<file path="src/rtl/serial_rx_pkg.sv">
// Shared types and defaults for the receive-side serial-to-parallel stage.
package serial_rx_pkg;

  typedef enum logic [1:0] {
    HUNT   = 2'd0,
    SYNC   = 2'd1,
    ACTIVE = 2'd2
  } rx_state_e;

  localparam int              WIDTH_DEF    = 8;
  localparam logic [7:0]      COMMA_DEF    = 8'hBC;
  localparam int              BC_COUNT_DEF = 4;

endpackage

</file>
<file path="src/rtl/serial_par_rx_l2_comma_detect.sv">
// Combinational compare of the candidate byte against the comma symbol.
module comma_detect #(
  parameter int               WIDTH = 8,
  parameter logic [WIDTH-1:0] COMMA = 8'hBC
) (
  input  logic [WIDTH-1:0] word,
  output logic             is_comma
);

  assign is_comma = (word == COMMA);

endmodule

</file>
<file path="src/rtl/serial_par_rx_l2.sv">
// Serial-to-parallel receiver: comma hunt, alignment confirm, byte output
// held one byte period for the downstream 1:2 demux.
//
//  state  | meaning
//  HUNT   | bit-by-bit search for a comma in the shift window
//  SYNC   | counting consecutive commas on the tentative byte boundary
//  ACTIVE | aligned (sticky until reset); emit payload bytes on each boundary
module serial_par_rx_l2
  import serial_rx_pkg::*;
#(
  parameter int               WIDTH    = WIDTH_DEF,
  parameter logic [WIDTH-1:0] COMMA    = COMMA_DEF,
  parameter int               BC_COUNT = BC_COUNT_DEF
) (
  input  logic             clk_32f,
  input  logic             reset_L,
  input  logic             data_in,
  output logic [WIDTH-1:0] data_out,
  output logic             valid_out,
  output logic             byte_strobe,
  output logic             active
);

  localparam int BCW = $clog2(BC_COUNT + 1);
  localparam int BTW = $clog2(WIDTH);
  localparam logic [BTW-1:0] LAST_BIT = BTW'(WIDTH - 1);
  localparam logic [BCW-1:0] BC_TARGET = BCW'(BC_COUNT);

  rx_state_e        state;
  logic [WIDTH-1:0] shift_q;
  logic [BTW-1:0]   bit_cnt;
  logic [BCW-1:0]   bc_cnt;

  logic [WIDTH-1:0] nxt;
  logic             is_comma;
  logic             boundary;
  logic [BCW-1:0]   bc_inc;
  logic [BTW-1:0]   bit_cnt_nxt;

  assign nxt         = {shift_q[WIDTH-2:0], data_in};
  assign boundary    = (bit_cnt == LAST_BIT);
  assign bit_cnt_nxt = boundary ? '0 : bit_cnt + 1'b1;
  assign bc_inc      = (bc_cnt == BC_TARGET) ? bc_cnt : bc_cnt + 1'b1;

  comma_detect #(
    .WIDTH (WIDTH),
    .COMMA (COMMA)
  ) u_comma_detect (
    .word     (nxt),
    .is_comma (is_comma)
  );

  always_ff @(posedge clk_32f or negedge reset_L) begin
    if (!reset_L) begin
      state       <= HUNT;
      shift_q     <= '0;
      bit_cnt     <= '0;
      bc_cnt      <= '0;
      data_out    <= '0;
      valid_out   <= 1'b0;
      byte_strobe <= 1'b0;
      active      <= 1'b0;
    end else begin
      shift_q     <= nxt;
      byte_strobe <= 1'b0;
      case (state)
        HUNT: begin
          if (is_comma) begin
            bit_cnt <= '0;
            bc_cnt  <= BCW'(1);
            if (BC_COUNT == 1) begin
              state  <= ACTIVE;
              active <= 1'b1;
            end else begin
              state <= SYNC;
            end
          end
        end
        SYNC: begin
          bit_cnt <= bit_cnt_nxt;
          if (boundary) begin
            if (is_comma) begin
              bc_cnt <= bc_inc;
              // The completing boundary itself emits no strobe or data.
              if (bc_inc == BC_TARGET) begin
                state  <= ACTIVE;
                active <= 1'b1;
              end
            end else begin
              bc_cnt <= '0;
              state  <= HUNT;
            end
          end
        end
        ACTIVE: begin
          bit_cnt <= bit_cnt_nxt;
          if (boundary) begin
            byte_strobe <= 1'b1;
            if (is_comma) begin
              valid_out <= 1'b0;
            end else begin
              data_out  <= nxt;
              valid_out <= 1'b1;
            end
          end
        end
        default: state <= HUNT;
      endcase
    end
  end

endmodule
</file>
<file path="config.mk">
export PLATFORM = asap7
export DESIGN_NAME = serial_par_rx_l2
export DESIGN_NICKNAME = d
export VERILOG_FILES = /design/src/rtl/serial_rx_pkg.sv /design/src/rtl/serial_par_rx_l2_comma_detect.sv /design/src/rtl/serial_par_rx_l2.sv
export SDC_FILE = /design/constraint.sdc
export NUM_CORES = 1
export LEC_CHECK = 0
export ABC_CLOCK_PERIOD_IN_PS = 580
export BUFFER_PORTS_ARGS = -buffer_cell BUFx2_ASAP7_75t_R
export CAP_MARGIN = 20
export CORE_UTILIZATION = 30
export CORNER = BC
export CTS_BUF_LIST = BUFx16f_ASAP7_75t_R
export DETAILED_ROUTE_END_ITERATION = 16
export PLACE_DENSITY = 0.48
export SETUP_SLACK_MARGIN = 10.0
export SLEW_MARGIN = 20
export SYNTH_ARGS = -nofsm -noshare
export SYNTH_HDL_FRONTEND = slang
export SYNTH_HIERARCHICAL = 1
export SYNTH_MINIMUM_KEEP_SIZE = 0
export SYNTH_SLANG_ARGS = --single-unit
</file>
<file path="constraint.sdc">
# times in ps, capacitances in fF
create_clock -name clk_32f -period 580 [get_ports clk_32f]
set_clock_uncertainty 15 [all_clocks]
set_input_delay 87 -clock clk_32f [delete_from_list [all_inputs] [get_ports clk_32f]]
set_output_delay 87 -clock clk_32f [all_outputs]
set_load 2 [all_outputs]
</file>
* After elaboration in Yosys (flattened, before gate mapping) *
Index checks and enable logic that the tools add are counted.

storage, ports and cells
  bits of input ports = 3
  output and inout port bits = 11
  logic and storage cells = 47
  bits in registers = 26

operators by class
  $add $sub $neg = 2
  bitwise operators = 2
  muxes and demuxes = 16
  equality and inequality tests = 9
  reduce and logical (&&, ||, !) cells = 10

operators with widths
  kind                                                              number
  3-bit 2-to-1 mux                                                  6
  3-bit one-hot mux with 2 select lines                             2
  3-bit == test (second input constant)                             3
  8-bit == test (second input constant)                             1
  2-bit 2-to-1 mux                                                  4
  4-bit AND reduction                                               2
  3-bit by 1-bit adder with 3-bit output (second input constant)    2
  2-bit one-hot mux with 3 select lines                             1
  3-bit AND reduction                                               2
  2-bit != test (second input constant)                             2
  2-bit AND reduction                                               2
  2-bit nonzero test                                                2
  1-bit 2-to-1 mux                                                  3
  3-bit != test (second input constant)                             1
  2-bit by 1-bit == test with 1-bit output (second input constant)  1
  2-bit == test (second input constant)                             1
  2-bit logical NOT                                                 1
  1-bit inverter                                                    2
  2-bit OR reduction                                                1

* Longest topological paths before layout *
Gate-level depths: netlist (run 1).

  word-level depth = 7
  gate-level depth with buffers = 10
  depth with buffers taken out = 7

* Hierarchy *
Netlist (run 1), hierarchy kept.

modules (own cells, without submodules)
  module            times used  area each (um^2)  cells an instance  seq. area each (um^2)
  serial_par_rx_l2  1           18.123            120                9.856
  comma_detect      1           0.656             5                  0.000

* Worst setup path after synthesis (run 1) *
Ideal clock, no wire load.

  path kind = input port to flip-flop
  start = input port data_in
  end = register data_out[6]
  path buffers = 3
  slack = 316.7 ps
  required time = 550.3 ps
  cell stages on the path = 9
  setup time = 14.7 ps
  data arrival time = 233.7 ps
  cell sequence = NOR2x1 AND5x2 BUFx6f OR4x1 OR3x1 BUFx6f BUFx12f NAND2x1 OA21x2

on the way
  cells in the longest elaborated chain, start to end = 3

RTL lines
  item                                  RTL line                             text
  start: declaration                    serial_par_rx_l2.sv:17               input logic data_in,
  8-bit == test                         serial_par_rx_l2_comma_detect.sv:10  assign is_comma = (word == COMMA);
  named net is_comma                    serial_par_rx_l2.sv:35               logic is_comma;
  1-bit inverter (no source line)       n/a
  3-bit AND reduction (no source line)  n/a
  end signal: assignment                serial_par_rx_l2.sv:102              data_out <= nxt;
  end: declaration                      serial_par_rx_l2.sv:18               output logic [WIDTH-1:0] data_out,

The timed path passes the listed nets, and every way through them passes these cells.
A chain may end at the register's enable or synchronous reset.

* Worst setup path in the final report (run 1) *
  start = input port data_in
  end = register data_out[0]

The elaborated chain is that of the path after synthesis.

==> flow_summary.yaml, run 1 <==
power:
  cellPowerDensity_mw_per_mm2: 6080
  switching_share_pct: 23.8
  p_comb_share_pct: 6.8
  intPower_mw: 0.105
  peakVddDrop_v: 0.00192
  leakage_nw: 11.1
  clkPwrFrac_pct: 53.5
  pwr-share-seq_pct: 39.6
  p_switching_mw: 0.0329
timing:
  finalCriticalPeriod_ps: 267
  tightest_slew_ps: 101
  rsz0062_at_grt: "no"
  timing.fmax_ghz: 3.74
  hold_viol: 0
  drv_slew: 0
  tns_ps: 0
  setup_viol: 0
  post-route-period-util_pct: 46.0
  slew_headroom_pct: 68.5
critical_path:
  cp.required_ps: 580
  worstSetupEndpointType: "register"
  reg2reg_slack_ps: 329
  critical_path.startpoint: "data_in"
  timing.rr.start: "shift_q[2]"
  reg2reg_depth: 7
  critPathKind: "input pin to register"
  crit_arrival_ps: 268
  critical_path_peak_fanout: 16
  r2r-end: "data_out[0]"
  cp-start-kind: "input pin"
placement:
  placed_cell_area_sq_um: 21.7
  place_inst: 215
  portBuffers: 13
  gp_congestion: 0.485
  hpwl_um: 217
synthesis:
  yosysSeqAreaShare_pct: 52.5
  synth.avg_cell_area_sq_um: 0.150
  syn-cell-area_sq_um: 18.8
  synth-seq-cells: 26
  yosys.cell_types.count: 26
  syn_inst: 125
  yosys_warnings: 33
die:
  io_pins: 14
  die-width_um: 9.91
  die_area_sq_um: 98.2
  start_util_pct: 30.4
  die_height_um: 9.91
  row_count: 29
  core_region_area_sq_um: 61.7
global_route:
  busiest_layer: "M2"
  grt_pass1_vias: 1134
  grt_use_m2_pct: 7.90
  grt_start_max_net_pins: 27
  grt_usage_pct: 3.87
  grt-ovfl-total: 0
  grt_use_m3_pct: 7.79
  grt_use_m4_pct: 1.24
  grt_pass1_wl_um: 491
min_path:
  worstHoldPathType: "register to register"
  holdCritStartpoint: "shift_q[3]"
  hold_depth: 1
  min_to: "shift_q[4]"
cts:
  root_buffer: "BUFx16f"
  cts_buffers: 3
  cts_tree: "done"
  clk_latency_ps: 29
  cts.sinks: 26
  hold_buffers: 0
  clockBufferDepth: 2
  post_cts_resized: 0
  cts_setup_buffers: 0
  clk_pin_slew_ps: 10
  htree_num_levels: 1
outcome:
  status: "completed"
cells_and_area:
  final_common_cell: "INVx1"
  final_cell_mix: "INVx1 (27), DFFASRHQNx1 (26), TIEHIx1 (26), OA21x2 (15), BUFx2 (13)"
  fin_area_sq_um: 22.7
  nets: 165
  instances_no_fill: 219
  syn_to_final_growth_pct: 21.0
  drive_gt1_share_pct: 28.0
  antenna_cells: 0
drt:
  wl_m2_um: 120
  first_pass_iters: 2
  wl_m3_um: 144
  drt-initial-drc-count: 54
  routedWlPerCell_um: 1.36
  wl_um: 297
  route.m4.wl_um: 17
  vias: 1160
  drc: 0
  via_per_inst: 5.30
  ant_nets: 0
flow_run:
  drv_cap: 0
[cell families after synthesis]
| family | Yosys count | synth area share [%] |
|---|---|---|
| DFF | 26 | 52.5 |
| xor gates and xnor gates | 2 | 1.71 |
| AOI/OAI and AO/OA | 34 | 20.0 |
| other | 1 | 0.233 |
| and+or+nand+nor | 28 | 14.6 |
| buffers and inverters | 34 | 11.0 |
[worst max path at each step]
stage / endpoint / depth (start not counted)
6_report: data_out[0] / 7
5_1_grt: data_out[0] / 7
4_1_cts: data_out[4] / 7
3_5_place_dp: data_out[4] / 7
3_3_place_gp: data_out[1] / 7
2_1_floorplan: data_out[6] / 9
[worst max-delay path, cell delays in order]
cell,delay (ps)
BUFx2,13
NOR2x1,10
AND5x2,31
OR4x1,29
OR3x1,56
NAND2x1,19
OA21x2,18
[flip-flops by register name, indices dropped and copies added, names as in the netlist]
signal,flops
data_out,8
bc_cnt,3
shift_q,7
state,2
bit_cnt,3
byte_strobe,1
valid_out,1
active,1
[final cells by class]
cell class / count / area (sq um)
clock buffer: 3 / 0.962
clock inverter: 1 / 0.0729
fill: 309 / 39.0
inverter: 28 / 1.25
multi-input combinational: 64 / 6.81
sequential: 26 / 9.86
tap: 58 / 1.69
tie: 26 / 1.14
timing repair buffer: 13 / 0.948
[layer usage]
metal | part of all wire, % | up-vias
M1 | - | 445
M2 | 40 | 669
M3 | 48 | 36
M4 | 5.7 | 10
M5 | 4.7 | 0
M6 | 0 | 0
M7 | 0 | -
[power by group through the flow]
stage               Clock [mW]  Combinational, mW  Sequential, mW
global route            0.0769             0.0102          0.0548
floorplan                    0            0.00628          0.0556
CTS                     0.0751            0.00959          0.0548
finish                  0.0740            0.00947          0.0548
global placement             0            0.00949          0.0557
detailed placement           0            0.00958          0.0557
[cell usage after synthesis]
library cell	instances	area share, %
AND2x2	1	0.47
OA22x2	1	0.78
AND5x2	1	1.6
OA21x2	15	8.2
AND2x4	1	0.78
BUFx12f	1	1.4
AO21x1	3	1.4
OAI21x1	4	2.5
OAI22x1	2	1.6
DFFASRHQNx1	26	52
AO32x1	2	1.2
OA211x2	4	2.5
INVx3	1	0.39
XOR2x2	1	0.85
BUFx2	2	0.78
OR3x1	8	3.7
NOR2x1	2	0.93
OR2x2	2	0.93
AOI21x1	3	1.9
OR4x1	2	1.1
BUFx6f	2	1.6
BUFx4f	1	0.62
NAND2x1	11	5.1
TIEHIx1	1	0.23
INVx1	27	6.3
XNOR2x2	1	0.85
[through the flow]
| step | utilization (%) | worst slack (ps) | total power, mW | hold slack (ps) |
|---|---|---|---|---|
| after global routing | 36.8 | 305 | 0.142 | 20.2 |
| after detailed placement | 35.1 | 283 | 0.0653 | 20.1 |
| after floorplan | - | 317 | 0.0618 | 18.7 |
| after CTS | 36.8 | 313 | 0.139 | 20.3 |
| after global placement | 35.1 | 285 | 0.0652 | 19.5 |
| final | 36.8 | 313 | 0.138 | 20.0 |
(Power assumes the default switching activity.)
==> run 2: changes to the inputs <==
--- a/config.mk
+++ b/config.mk
@@ -5,7 +5,7 @@
 export SDC_FILE = /design/constraint.sdc
 export NUM_CORES = 1
 export LEC_CHECK = 0
-export ABC_CLOCK_PERIOD_IN_PS = 580
+export ABC_CLOCK_PERIOD_IN_PS = 275
 export BUFFER_PORTS_ARGS = -buffer_cell BUFx2_ASAP7_75t_R
 export CAP_MARGIN = 20
 export CORE_UTILIZATION = 30
==> constraint.sdc (replaced) <==
# times in ps, capacitances in fF
create_clock -name clk_32f -period 275 [get_ports clk_32f]
set_clock_uncertainty 15 [all_clocks]
set_input_delay 41.25 -clock clk_32f [delete_from_list [all_inputs] [get_ports clk_32f]]
set_output_delay 41.25 -clock clk_32f [all_outputs]
set_load 2 [all_outputs]
==> run 2 against run 1 <==
Critical path depth did not move. Design area grew 1.5%. First-iteration DRC count is 67% lower. Sequential power up 110%. Total power grew 110%. Die area unchanged. Clock-buffer cell count unchanged. Setup slack worse by 280 ps. Register-to-register slack worse by 290 ps. Clock power grew 110%. Via count up 1.3%. Critical endpoint unchanged.
==> flow_summary.yaml, run 2 (synthesis results as in run 1) <==
timing:
  hold_viol: 0
  whs_ps: 10.1
  drv_slew: 0
  finalCriticalPeriod_ps: 239
  rsz0062_at_grt: "no"
  fin_ws_ps: 36.1
  post-route-period-util_pct: 86.9
  slew_headroom_pct: 70.3
  tightest_slew_ps: 95.1
  setup_viol: 0
  tns_ps: 0
  timing.fmax_ghz: 4.19
cells_and_area:
  fin_area_sq_um: 23.1
  top_register: "data_out"
  antenna_cells: 0
  reg_top3: "data_out x8, shift_q x7"
  final_cell_mix: "INVx1 (27), DFFASRHQNx1 (26), TIEHIx1 (26), OA21x2 (15), BUFx2 (14)"
  nets: 169
  drive_gt1_share_pct: 29.7
  final_common_cell: "INVx1"
  final_util_pct: 37.4
  syn_to_final_growth_pct: 22.8
  largest_reg_flops: 8
placement:
  portBuffers: 13
  gp_congestion: 0.502
  placed_cell_area_sq_um: 22.0
  place_ws_ps: 36.9
  hpwl_um: 221
critical_path:
  path_buf_inv: 1
  worstSetupEndpointType: "register"
  critPathKind: "register to register"
  cp_top_family: "simple AND/OR/NAND/NOR gates"
  critical_path_peak_fanout: 15
  critPathMaxStageDelay_ps: 54
  cp-start-kind: "register"
  crit_arrival_ps: 239
  cp_slowest_cell: "OR3x1"
  path_cells: "INVx1 -> AND2x4 -> AND5x2 -> OR4x1 -> OR3x1 -> NAND2x1 -> OA21x2"
  cp.required_ps: 275
die:
  die_area_sq_um: 98.2
  io_pins: 14
  die_height_um: 9.91
  die-width_um: 9.91
  core_region_area_sq_um: 61.7
  start_util_pct: 30.4
  row_count: 29
global_route:
  grt_start_max_net_pins: 27
  grt_pass1_wl_um: 504
  grt_pass1_vias: 1137
  grt_usage_pct: 3.95
  grt-ovfl-total: 0
min_path:
  worstHoldPathType: "input pin to register"
drt:
  first_pass_iters: 3
  vias: 1175
  drc: 0
  ant_nets: 0
  via_per_inst: 5.27
  drt-initial-drc-count: 18
  wl_um: 302
  routedWlPerCell_um: 1.35
cts:
  htree_num_levels: 1
  clockBufferDepth: 2
  root_buffer: "BUFx16f"
  cts_buffers: 3
  cts.sinks: 26
  clk_latency_ps: 30
  post_cts_resized: 0
  cts_tree: "done"
  clk_pin_slew_ps: 10
power:
  leakage_nw: 11.5
  cellPowerDensity_mw_per_mm2: 12700
  peakVddDrop_v: 0.00345
outcome:
  status: "completed"
flow_run:
  drv_cap: 0
run 2: final timing paths:
path	end	cells after the start	start	slack, ps
worst max register to register	data_out[0]	7	shift_q[2]	36
min in group asynchronous	bit_cnt[1]	1	reset_L	11
max in group asynchronous	bc_cnt[0]	1	reset_L	217
worst max-delay path	data_out[0]	7	shift_q[2]	36
worst min register to register	shift_q[4]	1	shift_q[3]	20
worst min-delay path	shift_q[0]	2	data_in	10
run 2: timing repair:
action | 4_1_cts | 5_1_grt
hold buffers | 1 | 0
setup buffers | 0 | 0
endpoints found under the hold margin | 1 | 0
run 2: metrics by stage:
stage | power, mW | cells
4_1_cts | 0.294 | 223
6_report | 0.292 | 223
3_5_place_dp | 0.138 | 218
5_1_grt | 0.300 | 223
3_3_place_gp | 0.138 | 218
2_1_floorplan | 0.130 | 150
run 2: per-layer routing:
layer	wire length, um	vias to the layer above	global-route usage [%]
M7	0	-	0
M6	0	0	0
M5	12	0	1.73
M4	19	10	1.16
M3	151	45	8.20
M2	119	667	8.16
M1	-	453	-
run 2: layout make-up:
class,count,area (sq um)
fillers,314,38.7
multi-input cells,64,6.81
flip-flops and latches,26,9.86
well taps,58,1.69
tie cells,26,1.14
clock inverters,1,0.0729
repair buffers,17,1.28
clock buffers,3,0.962
inverters,28,1.25
run 2: power breakdown:
| group | switching (mW) | internal [mW] |
|---|---|---|
| combinational | 0.0128 | 0.00764 |
| clock | 0.0543 | 0.102 |
| sequential | 0.00239 | 0.113 |
run 2: worst register-to-register path: cells and delay by family, from the launching register on:
| family | cells | stage delay (ps) |
|---|---|---|
| and+or+nand+nor | 5 | 142 |
| buffers and inverters | 1 | 12 |
| AOI/OAI and AO/OA | 1 | 18 |
| DFF | 1 | 38 |
==> run 3: changes to the inputs <==
--- a/config.mk
+++ b/config.mk
@@ -5,14 +5,14 @@
 export SDC_FILE = /design/constraint.sdc
 export NUM_CORES = 1
 export LEC_CHECK = 0
-export ABC_CLOCK_PERIOD_IN_PS = 275
+export ABC_CLOCK_PERIOD_IN_PS = 205
 export BUFFER_PORTS_ARGS = -buffer_cell BUFx2_ASAP7_75t_R
 export CAP_MARGIN = 20
 export CORE_UTILIZATION = 30
 export CORNER = BC
 export CTS_BUF_LIST = BUFx16f_ASAP7_75t_R
 export DETAILED_ROUTE_END_ITERATION = 16
-export PLACE_DENSITY = 0.48
+export PLACE_DENSITY = 0.5
 export SETUP_SLACK_MARGIN = 10.0
 export SLEW_MARGIN = 20
 export SYNTH_ARGS = -nofsm -noshare
==> constraint.sdc (replaced) <==
# times in ps, capacitances in fF
create_clock -name clk_32f -period 205 [get_ports clk_32f]
set_clock_uncertainty 15 [all_clocks]
set_input_delay 30.75 -clock clk_32f [delete_from_list [all_inputs] [get_ports clk_32f]]
set_output_delay 30.75 -clock clk_32f [all_outputs]
set_load 2 [all_outputs]
==> run 3 against run 2 <==
The run now ends with negative hold slack, negative setup slack unresolved. Global-route usage about the same. Largest power group unchanged. Clock power up 28%. Sequential share of layout area down 2.5 points. Utilization up 2.3 points. First-iteration DRC count up 5.6%. Clock-buffer cell count unchanged. Design area up 6.1%. Final cell count up 6.3%. Sequential cell count unchanged. Critical path type unchanged. Critical path depth up 1. Sequential power up 35%.
==> flow_summary.yaml, run 3 (synthesis results as in run 1) <==
cts:
  clk_latency_ps: 29
  root_buffer: "BUFx16f"
  htree_num_levels: 1
  cts_buffers: 3
  clockBufferDepth: 2
  clk_pin_slew_ps: 9
  cts.sinks: 26
  cts_tree: "done"
cells_and_area:
  antenna_cells: 0
  reg_top3: "data_out x8, shift_q x7"
  nets: 184
  final_cell_mix: "INVx1 (27), DFFASRHQNx1 (26), TIEHIx1 (26), BUFx3 (17), OA21x2 (15)"
  fin_area_sq_um: 24.5
  top_register: "data_out"
  multi_input_area_sq_um: 6.93
  drive_gt1_share_pct: 36.3
  seq_area_sq_um: 9.86
  final_util_pct: 39.7
  fill_cells: 310
  syn_to_final_growth_pct: 30.4
  final_common_cell: "INVx1"
  largest_reg_flops: 8
drt:
  wl_um: 310
  ant_nets: 0
  drt-initial-drc-count: 19
  routedWlPerCell_um: 1.31
  highest_layer: "M5"
  route.m4.wl_um: 16
  via_per_inst: 5.14
  first_pass_iters: 2
  wl_m2_um: 137
  wl_m3_um: 142
  drc: 0
  vias: 1218
timing:
  tightest_slew_ps: 85.8
  whs_ps: -1.17
  fin_ws_ps: -1.39
  post-route-period-util_pct: 101
  hold_viol: 6
  rsz0062_at_grt: "yes"
  finalCriticalPeriod_ps: 206
  timing.fmax_ghz: 4.85
  setup_viol: 7
  slew_headroom_pct: 73.2
  drv_slew: 0
critical_path:
  critical_path_peak_fanout: 7
  worstSetupEndpointType: "register"
  reg2reg_slack_ps: -1
  critPathMaxStageDelay_ps: 39
  r2r-end: "data_out[5]"
  path_buf_inv: 2
  timing.rr.start: "shift_q[4]"
  crit_end: "data_out[5]"
  crit_arrival_ps: 206
  cp-start-kind: "register"
  cp_slowest_cell: "DFFASRHQNx1"
  path_cells: "INVx1 -> AND2x2 -> AND5x2 -> OR4x1 -> OR3x1 -> BUFx3 -> NAND2x2 -> OA21x2"
  reg2reg_depth: 8
  worstSetupPathDepth: 8
  cp_top_family: "simple AND/OR/NAND/NOR gates"
  critical_path.startpoint: "shift_q[4]"
  critPathKind: "register to register"
  cp.required_ps: 205
global_route:
  grt_pass1_vias: 1150
  grt_pass1_wl_um: 501
  grt_usage_pct: 3.96
  grt_start_max_net_pins: 27
  grt-ovfl-total: 0
power:
  clkPwrFrac_pct: 51.8
  pwr-share-seq_pct: 40.1
  p_switching_mw: 0.0880
  switching_share_pct: 22.7
  intPower_mw: 0.299
  leakage_nw: 13.4
  power_mw: 0.387
  p_comb_share_pct: 8.1
  cellPowerDensity_mw_per_mm2: 15800
  peakVddDrop_v: 0.00879
placement:
  portBuffers: 13
  placed_cell_area_sq_um: 23.2
  place_ws_ps: -2.17
  gp_congestion: 0.501
  hpwl_um: 232
outcome:
  status: "finished with violations"
  failed_checks: "negative hold slack, negative setup slack"
die:
  start_util_pct: 30.4
  die_height_um: 9.91
  die-width_um: 9.91
  core_region_area_sq_um: 61.7
  die_area_sq_um: 98.2
  io_pins: 14
  row_count: 29
min_path:
  worstHoldPathType: "input pin to asynchronous set/reset pin"
flow_run:
  drv_cap: 0
-- run 3: cell types whose count changed in the layout (fill, tap and decap cells not counted), sizes merged --
cell,delta
BUF,+15
INV,-1
-- run 3: worst min-delay path by stage --
| stage | end | cells after the start | from | slack (ps) |
|---|---|---|---|---|
| 2_1_floorplan | active | 0 | reset_L | -1 |
| 3_3_place_gp | active | 1 | active | 23 |
| 3_5_place_dp | active | 1 | active | 23 |
| 4_1_cts | valid_out | 1 | reset_L | 0.3 |
| 5_1_grt | valid_out | 1 | reset_L | 0.9 |
| 6_report | valid_out | 1 | reset_L | -1 |
-- run 3: through the flow --
step,setup TNS [ps],cells
detailed placement,-8.97,230
floorplan,-92.7,150
finish,-5.06,237
CTS,-11.6,235
global placement,0,230
global route,-61.2,237
-- run 3: repair_timing --
item | in CTS | in global routing
pin swaps | 0 | 0
setup buffers | 1 | 1
hold buffers | 1 | 0
endpoints found under the hold margin | 1 | 0
resized for setup | 0 | 1
setup endpoints to repair | 13 | 15
cloned | 0 | 1
-- run 3: layout make-up --
class | count | area share (%)
clock buffer | 3 | 3.93
inverter | 28 | 5.12
multi-input combinational | 64 | 28.3
sequential | 26 | 40.3
tap | 58 | 6.91
tie | 26 | 4.65
timing repair buffer | 32 | 10.8
-- run 3: power by group through the flow --
| stage | sequential (mW) | clock [mW] | combinational, mW |
|---|---|---|---|
| finish | 0.155 | 0.200 | 0.0313 |
| global route | 0.156 | 0.207 | 0.0335 |
| CTS | 0.156 | 0.204 | 0.0318 |
| detailed placement | 0.158 | 0 | 0.0314 |
| global placement | 0.158 | 0 | 0.0310 |
| floorplan | 0.158 | 0 | 0.0176 |
-- run 3: layer usage --
layer,up-vias,GRT usage [%]
M7,-,0
M6,0,0
M5,0,1.81
M4,13,1.20
M3,42,7.12
M2,681,9.41
M1,482,-
